[src/rtl/sevseg_scan_ctrl.sv]
// Multiplexed seven-segment scan controller: walks a one-hot digit enable,
// steers the active BCD nibble to a shared decoder, commits loads on frame edges.

module sevseg_digit_vis #(
    parameter bit LSD = 1'b0
) (
    input  logic [3:0] nib,
    input  logic       upper_zero,
    input  logic       lzb,
    output logic       vis,
    output logic       zero_out
);
    // zero_out: this nibble and every more-significant nibble are zero
    assign zero_out = upper_zero & (nib == 4'd0);
    assign vis      = (nib <= 4'd9) & ~(lzb & !LSD & zero_out);
endmodule

module sevseg_scan_ctrl #(
    parameter int DIGITS = 4,
    parameter int DIV    = 1000,
    parameter int BLANK  = 8
) (
    input  logic                  clk,
    input  logic                  rst,
    input  logic                  load,
    input  logic [4*DIGITS-1:0]   din,
    input  logic                  lzb,
    output logic [3:0]            bcd,
    output logic [DIGITS-1:0]     an,
    output logic [2:0]            dig_idx,
    output logic                  frame,
    output logic                  pending
);
    localparam int CW = (DIV > 1) ? $clog2(DIV) : 1;

    typedef enum logic {S_BLANK, S_ON} state_t;
    localparam state_t S_RST = (BLANK == 0) ? S_ON : S_BLANK;

    state_t                  state, state_nxt;
    logic [CW-1:0]           cnt;
    logic [2:0]              idx;
    logic [4*DIGITS-1:0]     disp, shadow;
    logic                    started;

    logic [DIGITS-1:0][3:0]  nibs;
    logic [DIGITS:0]         zchain;
    logic [DIGITS-1:0]       vis;
    logic                    last_cnt, end_blank, last_dig, frame_edge;
    logic [3:0]              cur_nib;
    logic [DIGITS-1:0]       an_nxt;

    assign nibs           = disp;
    assign zchain[DIGITS] = 1'b1;

    genvar k;
    generate
        for (k = 0; k < DIGITS; k++) begin : g_dig
            sevseg_digit_vis #(.LSD(k == 0)) u_vis (
                .nib        (nibs[k]),
                .upper_zero (zchain[k+1]),
                .lzb        (lzb),
                .vis        (vis[k]),
                .zero_out   (zchain[k])
            );
        end
    endgenerate

    // cnt/idx name the slot position that the next edge puts on the outputs
    assign last_cnt   = (cnt == CW'(DIV - 1));
    assign end_blank  = (BLANK > 0) && (cnt == CW'(BLANK - 1));
    assign last_dig   = (idx == 3'(DIGITS - 1));
    assign frame_edge = last_cnt && last_dig;

    always_comb begin
        state_nxt = state;
        case (state)
            S_BLANK: if (end_blank) state_nxt = S_ON;
            S_ON:    if (last_cnt)  state_nxt = (BLANK > 0) ? S_BLANK : S_ON;
            default: state_nxt = S_RST;
        endcase
    end

    always_comb begin
        cur_nib = 4'd0;
        an_nxt  = '0;
        for (int i = 0; i < DIGITS; i++) begin
            if (idx == 3'(i)) begin
                cur_nib   = nibs[i];
                an_nxt[i] = (state == S_ON) & vis[i];
            end
        end
    end

    always_ff @(posedge clk or posedge rst) begin
        if (rst) begin
            state   <= S_RST;
            cnt     <= '0;
            idx     <= 3'd0;
            disp    <= '0;
            shadow  <= '0;
            started <= 1'b0;
            pending <= 1'b0;
            an      <= '0;
            bcd     <= 4'd0;
            dig_idx <= 3'd0;
            frame   <= 1'b0;
        end else begin
            state   <= state_nxt;
            cnt     <= last_cnt ? '0 : cnt + CW'(1);
            if (last_cnt)
                idx <= last_dig ? 3'd0 : idx + 3'd1;
            started <= 1'b1;

            if (load)
                shadow <= din;
            // a load on the commit edge bypasses the shadow buffer
            if (frame_edge) begin
                if (load)
                    disp <= din;
                else if (pending)
                    disp <= shadow;
                pending <= 1'b0;
            end else if (load) begin
                pending <= 1'b1;
            end

            an      <= an_nxt;
            bcd     <= (state == S_ON) ? cur_nib : 4'd0;
            dig_idx <= idx;
            frame   <= started && (cnt == '0) && (idx == 3'd0);
        end
    end
endmodule

[config.mk]
export PLATFORM = ihp-sg13g2
export DESIGN_NAME = sevseg_scan_ctrl
export DESIGN_NICKNAME = d
export VERILOG_FILES = /design/src/rtl/sevseg_scan_ctrl.sv
export SDC_FILE = /design/constraint.sdc
export NUM_CORES = 1
export LEC_CHECK = 0
export BUFFER_PORTS_ARGS = -buffer_cell sg13g2_buf_2
export CAP_MARGIN = 40
export CORE_MARGIN = 35
export CORE_UTILIZATION = 55
export CTS_BUF_LIST = sg13g2_buf_8
export DETAILED_ROUTE_END_ITERATION = 16
export GPL_TIMING_DRIVEN = 0
export PLACE_DENSITY_LB_ADDON = 0.3
export SLEW_MARGIN = 5
export SYNTH_ARGS = -nofsm -noshare
export SYNTH_HDL_FRONTEND = slang
export SYNTH_SLANG_ARGS = --single-unit
[constraint.sdc]
create_clock -name clk -period 3 [get_ports clk]
set_input_delay 0.3 -clock clk [delete_from_list [all_inputs] [get_ports clk]]
set_output_delay 0.3 -clock clk [all_outputs]
set_load 0.005 [all_outputs]
==> impl_metrics.ini, run 1 <==
[run_status]
status = finished with violations
violations = max-fanout violations

[clock_tree]
cts-htree-levels = 4
numClockSinks = 60
cts-root-buf = buf_8
postCtsResizedCells = 0
cts_made_buffers = 17
clk_path_buf_depth = 2
postCtsHoldBufs = 0
cts_tree = built
cts_setup_buffers = 0
clkLatencyLatePin_ns = 0.22
path_clk_slew_ns = 0.03

[floorplan]
die-area_um2 = 25900
fp-row-count = 23
core-area_um2 = 7890
start_util_pct = 57.8
die_h_um = 161
num_io_pins = 33
well_tap_count = 0
die_x_um = 161

[routing]
drtIter0Drc = 81
detail-route-antenna-nets = 0
drcViolationCount = 0
via_per_inst = 6.23
drt_pre_antenna_iters = 4
totalWireLength_um = 7500
routedWlPerCell_um = 29.6
vias = 1576

[pwr]
ir_worst_vdd_mv = 2.34
cellPowerDensity_nw_per_um2 = 330
power_leakage_nw = 193

[synthesis]
synth_compound_area_share_pct = 2.95
synth-main-ff-cell = dfrbpq_1
ys_ff_latch = 60
netlist_instances = 185
synthMuxAreaShare_pct = 15.2
syn_nets = 205
synth.area.top_cells = dfrbpq_1, mux2_1, mux4_1
yosysSeqAreaShare_pct = 64.5
synth_area_um2 = 4560
synth.top_cell.area_share_pct = 64.5
syn_area_per_cell_um2 = 24.6
synth.distinct_cells = 30
synthSimpleGateAreaFrac_pct = 11.2
synth_xor_area_share_pct = 2.87
synth_comb_area_leader = multiplexers
synth_top_area_cell = dfrbpq_1
ys_warn_count = 1

[grt]
antenna_found_initial = 0
grt_pass1_wl_um = 11600
grt_max_degree = 17
grt_pass1_vias = 1695
grtUsageTotal_pct = 4.12
grt-ovfl-total = 0

[timing]
hold_viol = 0
finalSetupTns_ns = 0
slew_viol_final = 0
rsz0062_at_grt = no
fanout_violations = 1
slew_headroom_pct = 90.4
fin_worst_skew_ns = 0.00412
worst_slew_pin_slew_ns = 0.240
setup_violations = 0
max_freq_ghz = 0.543
period_share_pct = 61.3
period_needed_ns = 1.84

[critical_path]
r2r_start = cnt[0]$_DFF_PP0_
r2r_end = disp[1]$_DFFE_PP0P_
rrSetupSlack_ns = 1.16
worstPathRequired_ns = 3.10
cp-start-kind = flip-flop
worstSetupPathType = flip-flop to flip-flop
reg2reg_depth = 11
critPathArrivalTime_ns = 1.94
crit_path_end_kind = flip-flop
crit_fanout = 8

[min_path]
hold_depth = 0
hold_end = dig_idx[1]$_DFF_PP0_
holdCritStartpoint = idx[1]$_DFFE_PP0P_
holdCritPathClass = flip-flop to flip-flop

[final_layout]
final_net_count = 271
multi_input_area_um2 = 1470
final_cells = 253
syn2layout_area_growth_pct = 18.0
drive_gt1_share_pct = 20.9
layout_common_cells = dfrbpq_1, mux2_1, buf_2, buf_8, buf_1
n_antenna_cell = 0
layout_commonest_cell = dfrbpq_1
nFillCells = 363
regArea_um2 = 2940

[place]
dp_hpwl_um = 5800
portBuffers = 31
gp_congestion = 0.510
placed_cells = 232

[job]
maxCapViolations = 0
## metal layers
metal   up-vias  routed length (µm)  GRT usage (%)
Metal5        -                   0              0
Metal4        0                  78         0.0339
Metal3       15                3410           6.84
Metal2      725                4010           9.91
Metal1      836                   -              -
## flip-flops by register name (all words and copies together) (netlist names)
name / flops
state: 1
frame: 1
pending: 1
disp: 16
cnt: 10
idx: 3
an: 4
shadow: 16
dig_idx: 3
bcd: 4
started: 1
## metrics by stage
step | power [mW] | setup slack (ns) | hold WS [ns] | instance area, µm² | util [%]
after global placement | 1.14 | 1.12 | 0.197 | 4840 | 61.3
after CTS | 1.78 | 1.15 | 0.208 | 5380 | 68.2
after floorplan | 1.13 | 1.44 | 0.192 | 4560 | -
after global routing | 1.82 | 1.03 | 0.216 | 5380 | 68.2
after detailed placement | 1.15 | 1.17 | 0.203 | 4950 | 62.8
final | 1.77 | 1.16 | 0.209 | 5380 | 68.2
## where the power goes
part / switching (mW) / internal (mW)
registers: 0.00360 / 1.09
logic: 0.0227 / 0.0215
clock network: 0.220 / 0.414
total: 0.246 / 1.53
## how the worst max path moves through the flow
| stage | startpoint | end | slack, ns |
|---|---|---|---|
| floorplan | rst | an[0]$_DFF_PP0_ | 1.44 |
| global placement | rst | an[1]$_DFF_PP0_ | 1.12 |
| detailed placement | cnt[0]$_DFF_PP0_ | disp[1]$_DFFE_PP0P_ | 1.17 |
| CTS | cnt[0]$_DFF_PP0_ | disp[12]$_DFFE_PP0P_ | 1.15 |
| global route | cnt[0]$_DFF_PP0_ | disp[12]$_DFFE_PP0P_ | 1.03 |
| finish | cnt[0]$_DFF_PP0_ | disp[1]$_DFFE_PP0P_ | 1.16 |
## area by class of cell
cell class                 instances  share of cell area, %
clock inverter                     4                  0.405
sequential                        60                   54.7
buffer                             8                   2.16
multi-input combinational        111                   27.3
inverter                           5                  0.506
timing repair buffer              47                   7.39
clock buffer                      17                   7.46
tie                                1                  0.135
## cell usage after synthesis (4+ instances only)
cell / instances
nand2_1: 9
and4_1: 4
mux2_1: 34
nand3_1: 4
and2_1: 6
nor2_1: 8
inv_1: 5
dfrbpq_1: 60
xnor2_1: 4
nand4_1: 4
o21ai_1: 5
xor2_1: 5
## critical path, cell delays in order (launching register included)
cell and delay, ns:
dfrbpq_1 0.22, and3_1 0.15, buf_8 0.08, buf_1 0.15, and4_1 0.21, buf_8 0.08
buf_1 0.16, nand3b_1 0.12, buf_4 0.12, buf_8 0.08, buf_1 0.16, mux2_1 0.18
## kinds of logic (layout without fill, tap and decap cells)
| kind of cell | count (synthesis) | in the layout |
|---|---|---|
| flip-flops | 60 | 60 |
| AND/OR/NAND/NOR | 53 | 53 |
| multiplexers | 36 | 36 |
| AO/OA/AOI/OAI | 13 | 13 |
| buffers and inverters | 13 | 81 |
| XOR/XNOR | 9 | 9 |
| other | 1 | 1 |
Power figures use the tool's default switching activity.
==> run 2, diff against run 1 <==
--- a/config.mk
+++ b/config.mk
@@ -8,7 +8,7 @@
 export BUFFER_PORTS_ARGS = -buffer_cell sg13g2_buf_2
 export CAP_MARGIN = 40
 export CORE_MARGIN = 35
-export CORE_UTILIZATION = 55
+export CORE_UTILIZATION = 52
 export CTS_BUF_LIST = sg13g2_buf_8
 export DETAILED_ROUTE_END_ITERATION = 16
 export GPL_TIMING_DRIVEN = 0
==> constraint.sdc (replaced) <==
create_clock -name clk -period 1.5 [get_ports clk]
set_input_delay 0.15 -clock clk [delete_from_list [all_inputs] [get_ports clk]]
set_output_delay 0.15 -clock clk [all_outputs]
set_load 0.005 [all_outputs]
==> run 2 against run 1 <==
  * Critical path depth shrank 2
  * Register-to-register slack lost 1.1 ns
  * Combinational power grew 99%
  * Cell count grew 1.2%
  * The run still ends with max-fanout violations unresolved
  * Critical endpoint is now disp[0]$_DFFE_PP0P_
  * Setup slack lost 1.1 ns
  * Total power grew 100%
  * Critical path type unchanged
==> impl_metrics.ini, run 2 (synthesized netlist as in run 1, its figures left out) <==
[run_status]
status = finished with violations
violations = max-fanout violations

[clock_tree]
cts_made_buffers = 17
clkLatencyLatePin_ns = 0.22
clk_path_buf_depth = 2
cts-root-buf = buf_8
path_clk_slew_ns = 0.03
cts_tree = built
cts-htree-levels = 4
numClockSinks = 60
postCtsHoldBufs = 0

[floorplan]
well_tap_count = 0
num_io_pins = 33
start_util_pct = 53.9
die-area_um2 = 26800
die_h_um = 164
core-area_um2 = 8450
die_x_um = 164
fp-row-count = 24

[place]
portBuffers = 31
gp_congestion = 0.512
dp_hpwl_um = 5410

[routing]
drt_pre_antenna_iters = 4
routedWlPerCell_um = 28.4
wl_metal3_um = 3420
vias = 1519
totalWireLength_um = 7280
detail-route-antenna-nets = 0
drtIter0Drc = 51
drcViolationCount = 0
via_per_inst = 5.93
wl_metal4_um = 5
wl_metal2_um = 3850

[timing]
worst_slew_pin_slew_ns = 0.253
fin_worst_skew_ns = 0.00368
max_freq_ghz = 0.710
finalSetupTns_ns = 0
slew_viol_final = 0
fanout_violations = 1
hold_viol = 0
setup_violations = 0
rsz0062_at_grt = no
period_share_pct = 93.9
period_needed_ns = 1.41
slew_headroom_pct = 89.9

[critical_path]
crit_path_start = cnt[6]$_DFF_PP0_
crit_fanout = 8
cp-start-kind = flip-flop
crit_path_end_kind = flip-flop
worstPathRequired_ns = 1.60
rrSetupSlack_ns = 0.09
worstSetupPathType = flip-flop to flip-flop
r2r_start = cnt[6]$_DFF_PP0_
critPathArrivalTime_ns = 1.51

[final_layout]
multi_input_area_um2 = 1470
n_antenna_cell = 0
reg_top3 = disp: 16 flops, shadow: 16 flops, cnt: 10 flops
syn2layout_area_growth_pct = 19.6
nFillCells = 398
final_net_count = 274
final_core_util_pct = 64.5
regArea_um2 = 2940
layout_common_cells = dfrbpq_1, mux2_1, buf_2, buf_8, buf_1
layout_commonest_cell = dfrbpq_1
drive_gt1_share_pct = 23.0

[grt]
grt-ovfl-total = 0
antenna_found_initial = 0
grt_pass1_wl_um = 10900
grtUsageTotal_pct = 3.82
grt_pass1_vias = 1678
grt_max_degree = 17

[min_path]
holdCritPathClass = input port to flip-flop
holdCritStartpoint = din[7]

[pwr]
power_leakage_nw = 227
cellPowerDensity_nw_per_um2 = 649
ir_worst_vdd_mv = 8.98
total_power_mw = 3.54

[job]
maxCapViolations = 0
run 2: path summary, 6_finish.rpt:
kind | cells after the start | endpoint
setup / recovery | 9 | disp[0]$_DFFE_PP0P_
hold / removal | 2 | shadow[7]$_DFFE_PP0P_
setup reg to reg | 9 | disp[0]$_DFFE_PP0P_
hold reg to reg | 0 | dig_idx[1]$_DFF_PP0_
max in group asynchronous | 5 | disp[0]$_DFFE_PP0P_
min in group asynchronous | 3 | disp[3]$_DFFE_PP0P_
run 2: timing repair:
action / 4_1_cts / 5_1_grt
setup buffers: 1 / 3
gates resized for setup: 12 / 1
endpoints found under the setup margin: 16 / 14
pin swaps: 3 / 2
run 2: through the flow:
stage / hold WS [ns] / std cells / area (µm²) / worst slack (ns)
6_report: 0.139 / 256 / 5450 / 0.0921
5_1_grt: 0.119 / 256 / 5450 / 0.00589
4_1_cts: 0.131 / 254 / 5440 / 0.000450
3_5_place_dp: 0.204 / 232 / 4950 / -0.360
3_3_place_gp: 0.195 / 216 / 4840 / -0.297
2_1_floorplan: 0.192 / 185 / 4560 / 0.0895
run 2: cell type report:
type	instances	share of cell area [%]
plain buffers	7	1.87
clock inverters	4	0.400
repair buffers	51	8.76
multi-input cells	111	26.9
flip-flops and latches	60	54.1
clock buffers	17	7.36
tie cells	1	0.133
inverters	5	0.500
run 2: layer usage:
| layer | vias to the layer above | part of all wire [%] | track usage, % |
|---|---|---|---|
| Metal3 | 4 | 47 | 6.62 |
| Metal2 | 676 | 53 | 8.88 |
| Metal4 | 0 | 0.069 | 0 |
| Metal5 | - | 0 | 0 |
| Metal1 | 839 | - | - |
run 2: where the power goes:
part           internal (mW)  switching [mW]
sequential              2.18         0.00672
combinational         0.0430          0.0450
clock                  0.829           0.431
run 2: worst max-delay path, stage by stage, from the launching register on:
cell and delay, ns:
dfrbpq_1 0.21, and4_1 0.21, and4_1 0.19, buf_8 0.08
buf_8 0.07, nand3b_1 0.12, buf_8 0.11, buf_8 0.08
buf_8 0.08, mux2_1 0.13
==> run 3, diff against run 2 <==
--- a/config.mk
+++ b/config.mk
@@ -8,11 +8,12 @@
 export BUFFER_PORTS_ARGS = -buffer_cell sg13g2_buf_2
 export CAP_MARGIN = 40
 export CORE_MARGIN = 35
-export CORE_UTILIZATION = 52
+export CORE_UTILIZATION = 30
 export CTS_BUF_LIST = sg13g2_buf_8
 export DETAILED_ROUTE_END_ITERATION = 16
 export GPL_TIMING_DRIVEN = 0
-export PLACE_DENSITY_LB_ADDON = 0.3
+export PLACE_DENSITY = 0.48
+export RECOVER_POWER = 100
 export SLEW_MARGIN = 5
 export SYNTH_ARGS = -nofsm -noshare
 export SYNTH_HDL_FRONTEND = slang
==> run 3 against run 2 <==
  * Non-clock buffer count did not move
  * Core utilization fell by 27 points
  * Critical path depth did not move
  * First-iteration DRC count fell by 25%
  * The flow still finishes with violations (max-fanout violations)
  * Hold slack got worse by 0.0042 ns
  * Highest routed layer unchanged
==> impl_metrics.ini, run 3 (synthesized netlist as in run 1, its figures left out) <==
[routing]
detail-route-antenna-nets = 0
totalWireLength_um = 7790
via_per_inst = 6.14
routedWlPerCell_um = 30.4
wl_metal2_um = 3760
drcViolationCount = 0
wl_metal4_um = 69
vias = 1572
drt_pre_antenna_iters = 4
drtIter0Drc = 38
wl_metal3_um = 3960

[place]
dp_hpwl_um = 5830
placed_cells = 232
pre_cts_ws_ns = -0.376
portBuffers = 31
gp_congestion = 0.491

[floorplan]
core-area_um2 = 14400
die_h_um = 193
well_tap_count = 0
fp-row-count = 31
die_x_um = 193
start_util_pct = 31.6
die-area_um2 = 37300
num_io_pins = 33

[final_layout]
syn2layout_area_growth_pct = 19.0
drive_gt1_share_pct = 17.2
layout_common_cells = dfrbpq_1, mux2_1, buf_1, buf_8, buf_2
final_core_util_pct = 37.6
reg_top3 = disp: 16 flops, shadow: 16 flops, cnt: 10 flops
n_antenna_cell = 0
nFillCells = 888
final_net_count = 274
final_cells = 256
layout_commonest_cell = dfrbpq_1

[timing]
worst_slew_pin_slew_ns = 0.253
slew_viol_final = 0
slew_headroom_pct = 89.9
period_share_pct = 93.3
fin_worst_skew_ns = 0.00285
finalSetupTns_ns = 0
max_freq_ghz = 0.715
setup_ws_ns = 0.101
fanout_violations = 1
hold_viol = 0
rsz0062_at_grt = no
period_needed_ns = 1.40
setup_violations = 0

[pwr]
ir_worst_vdd_mv = 15.4
total_power_mw = 3.55
power_leakage_nw = 593
cellPowerDensity_nw_per_um2 = 654

[critical_path]
critPathArrivalTime_ns = 1.50
cp_num_buf_inv = 5
worstPathRequired_ns = 1.60
cp-start-kind = flip-flop
crit_fanout = 8
slowest_stage = dfrbpq_1
worstSetupPathType = flip-flop to flip-flop
slowest_delay_ns = 0.23
crit_path_end_kind = flip-flop
path_common_cell = buf_8
crit_chain = and4_1 -> and4_1 -> buf_8 -> buf_8 -> nand3b_1 -> buf_8 -> buf_8 -> buf_8 -> mux2_1
critical-path-top-delay-family = simple AND/OR/NAND/NOR gates

[clock_tree]
numClockSinks = 60
postCtsHoldBufs = 0
path_clk_slew_ns = 0.03
clkLatencyLatePin_ns = 0.22
cts_tree = built
clk_path_buf_depth = 2
cts-root-buf = buf_8
cts-htree-levels = 4
cts_made_buffers = 17

[run_status]
status = finished with violations
violations = max-fanout violations

[grt]
grtUsageTotal_pct = 3.02
grt-ovfl-total = 0
antenna_found_initial = 0
grt_max_degree = 17
grt_pass1_vias = 1824
grt_pass1_wl_um = 12000

[job]
maxCapViolations = 0

[min_path]
holdCritPathClass = input port to flip-flop
[run 3: cell count changes in the layout (fill, tap and decap cells not counted)]
cell / previous run / this run
dfrbpq_1: 57 / 58
buf_2: 33 / 19
buf_1: 19 / 33
dfrbpq_2: 3 / 2
[run 3: final cells by class]
class	instances	area (µm²)	area share, %
Buffer	7	99.8	1.84
Clock buffer	17	401	7.40
Clock inverter	4	21.8	0.402
Inverter	5	27.2	0.502
Multi-Input combinational cell	111	1470	27.1
Sequential cell	60	2940	54.3
Tie cell	1	7.26	0.134
Timing Repair Buffer	51	454	8.37
[run 3: routing by layer]
metal / global-route usage, % / part of all wire, % / vias to the layer above
Metal1: - / - / 843
Metal2: 6.53 / 48 / 720
Metal3: 5.61 / 51 / 9
Metal4: 0 / 0.89 / 0
Metal5: 0 / 0 / -
[run 3: worst reg2reg max path: stages, from the launching register on]
cell and delay [ns]:
dfrbpq_1 0.23, and4_1 0.21, and4_1 0.18, buf_8 0.08, buf_8 0.07, nand3b_1 0.12
buf_8 0.11, buf_8 0.07, buf_8 0.08, mux2_1 0.13
[run 3: final timing paths]
check                                          to  slack (ns)  cells after the start               start
hold reg to reg              dig_idx[1]$_DFF_PP0_        0.21                      0  idx[1]$_DFFE_PP0P_
setup / recovery              disp[3]$_DFFE_PP0P_        0.10                      9    cnt[5]$_DFF_PP0_
hold / removal             shadow[10]$_DFFE_PP0P_        0.13                      2             din[10]
min in group asynchronous     disp[7]$_DFFE_PP0P_        0.47                      4                 rst
max in group asynchronous     pending$_DFFE_PP0P_        0.48                      6                 rst
setup reg to reg              disp[3]$_DFFE_PP0P_        0.10                      9    cnt[5]$_DFF_PP0_
[run 3: power breakdown]
| part | internal [mW] | switching (mW) | total, mW |
|---|---|---|---|
| Combinational | 0.0430 | 0.0453 | 0.0883 |
| Clock | 0.829 | 0.439 | 1.27 |
| Sequential | 2.18 | 0.00712 | 2.19 |
| Total | 3.05 | 0.492 | 3.55 |
[run 3: through the flow]
stage | hold WS, ns | cell area, µm²
6_report | 0.135 | 5420
5_1_grt | 0.114 | 5420
4_1_cts | 0.122 | 5450
3_5_place_dp | 0.204 | 4950
3_3_place_gp | 0.198 | 4840
2_1_floorplan | 0.192 | 4560
[run 3: what timing repair did]
action | 4_1_cts | 5_1_grt
setup endpoints to repair | 16 | 14
setup buffers | 2 | 2
gates resized for setup | 12 | 1
pin swaps | 2 | 1
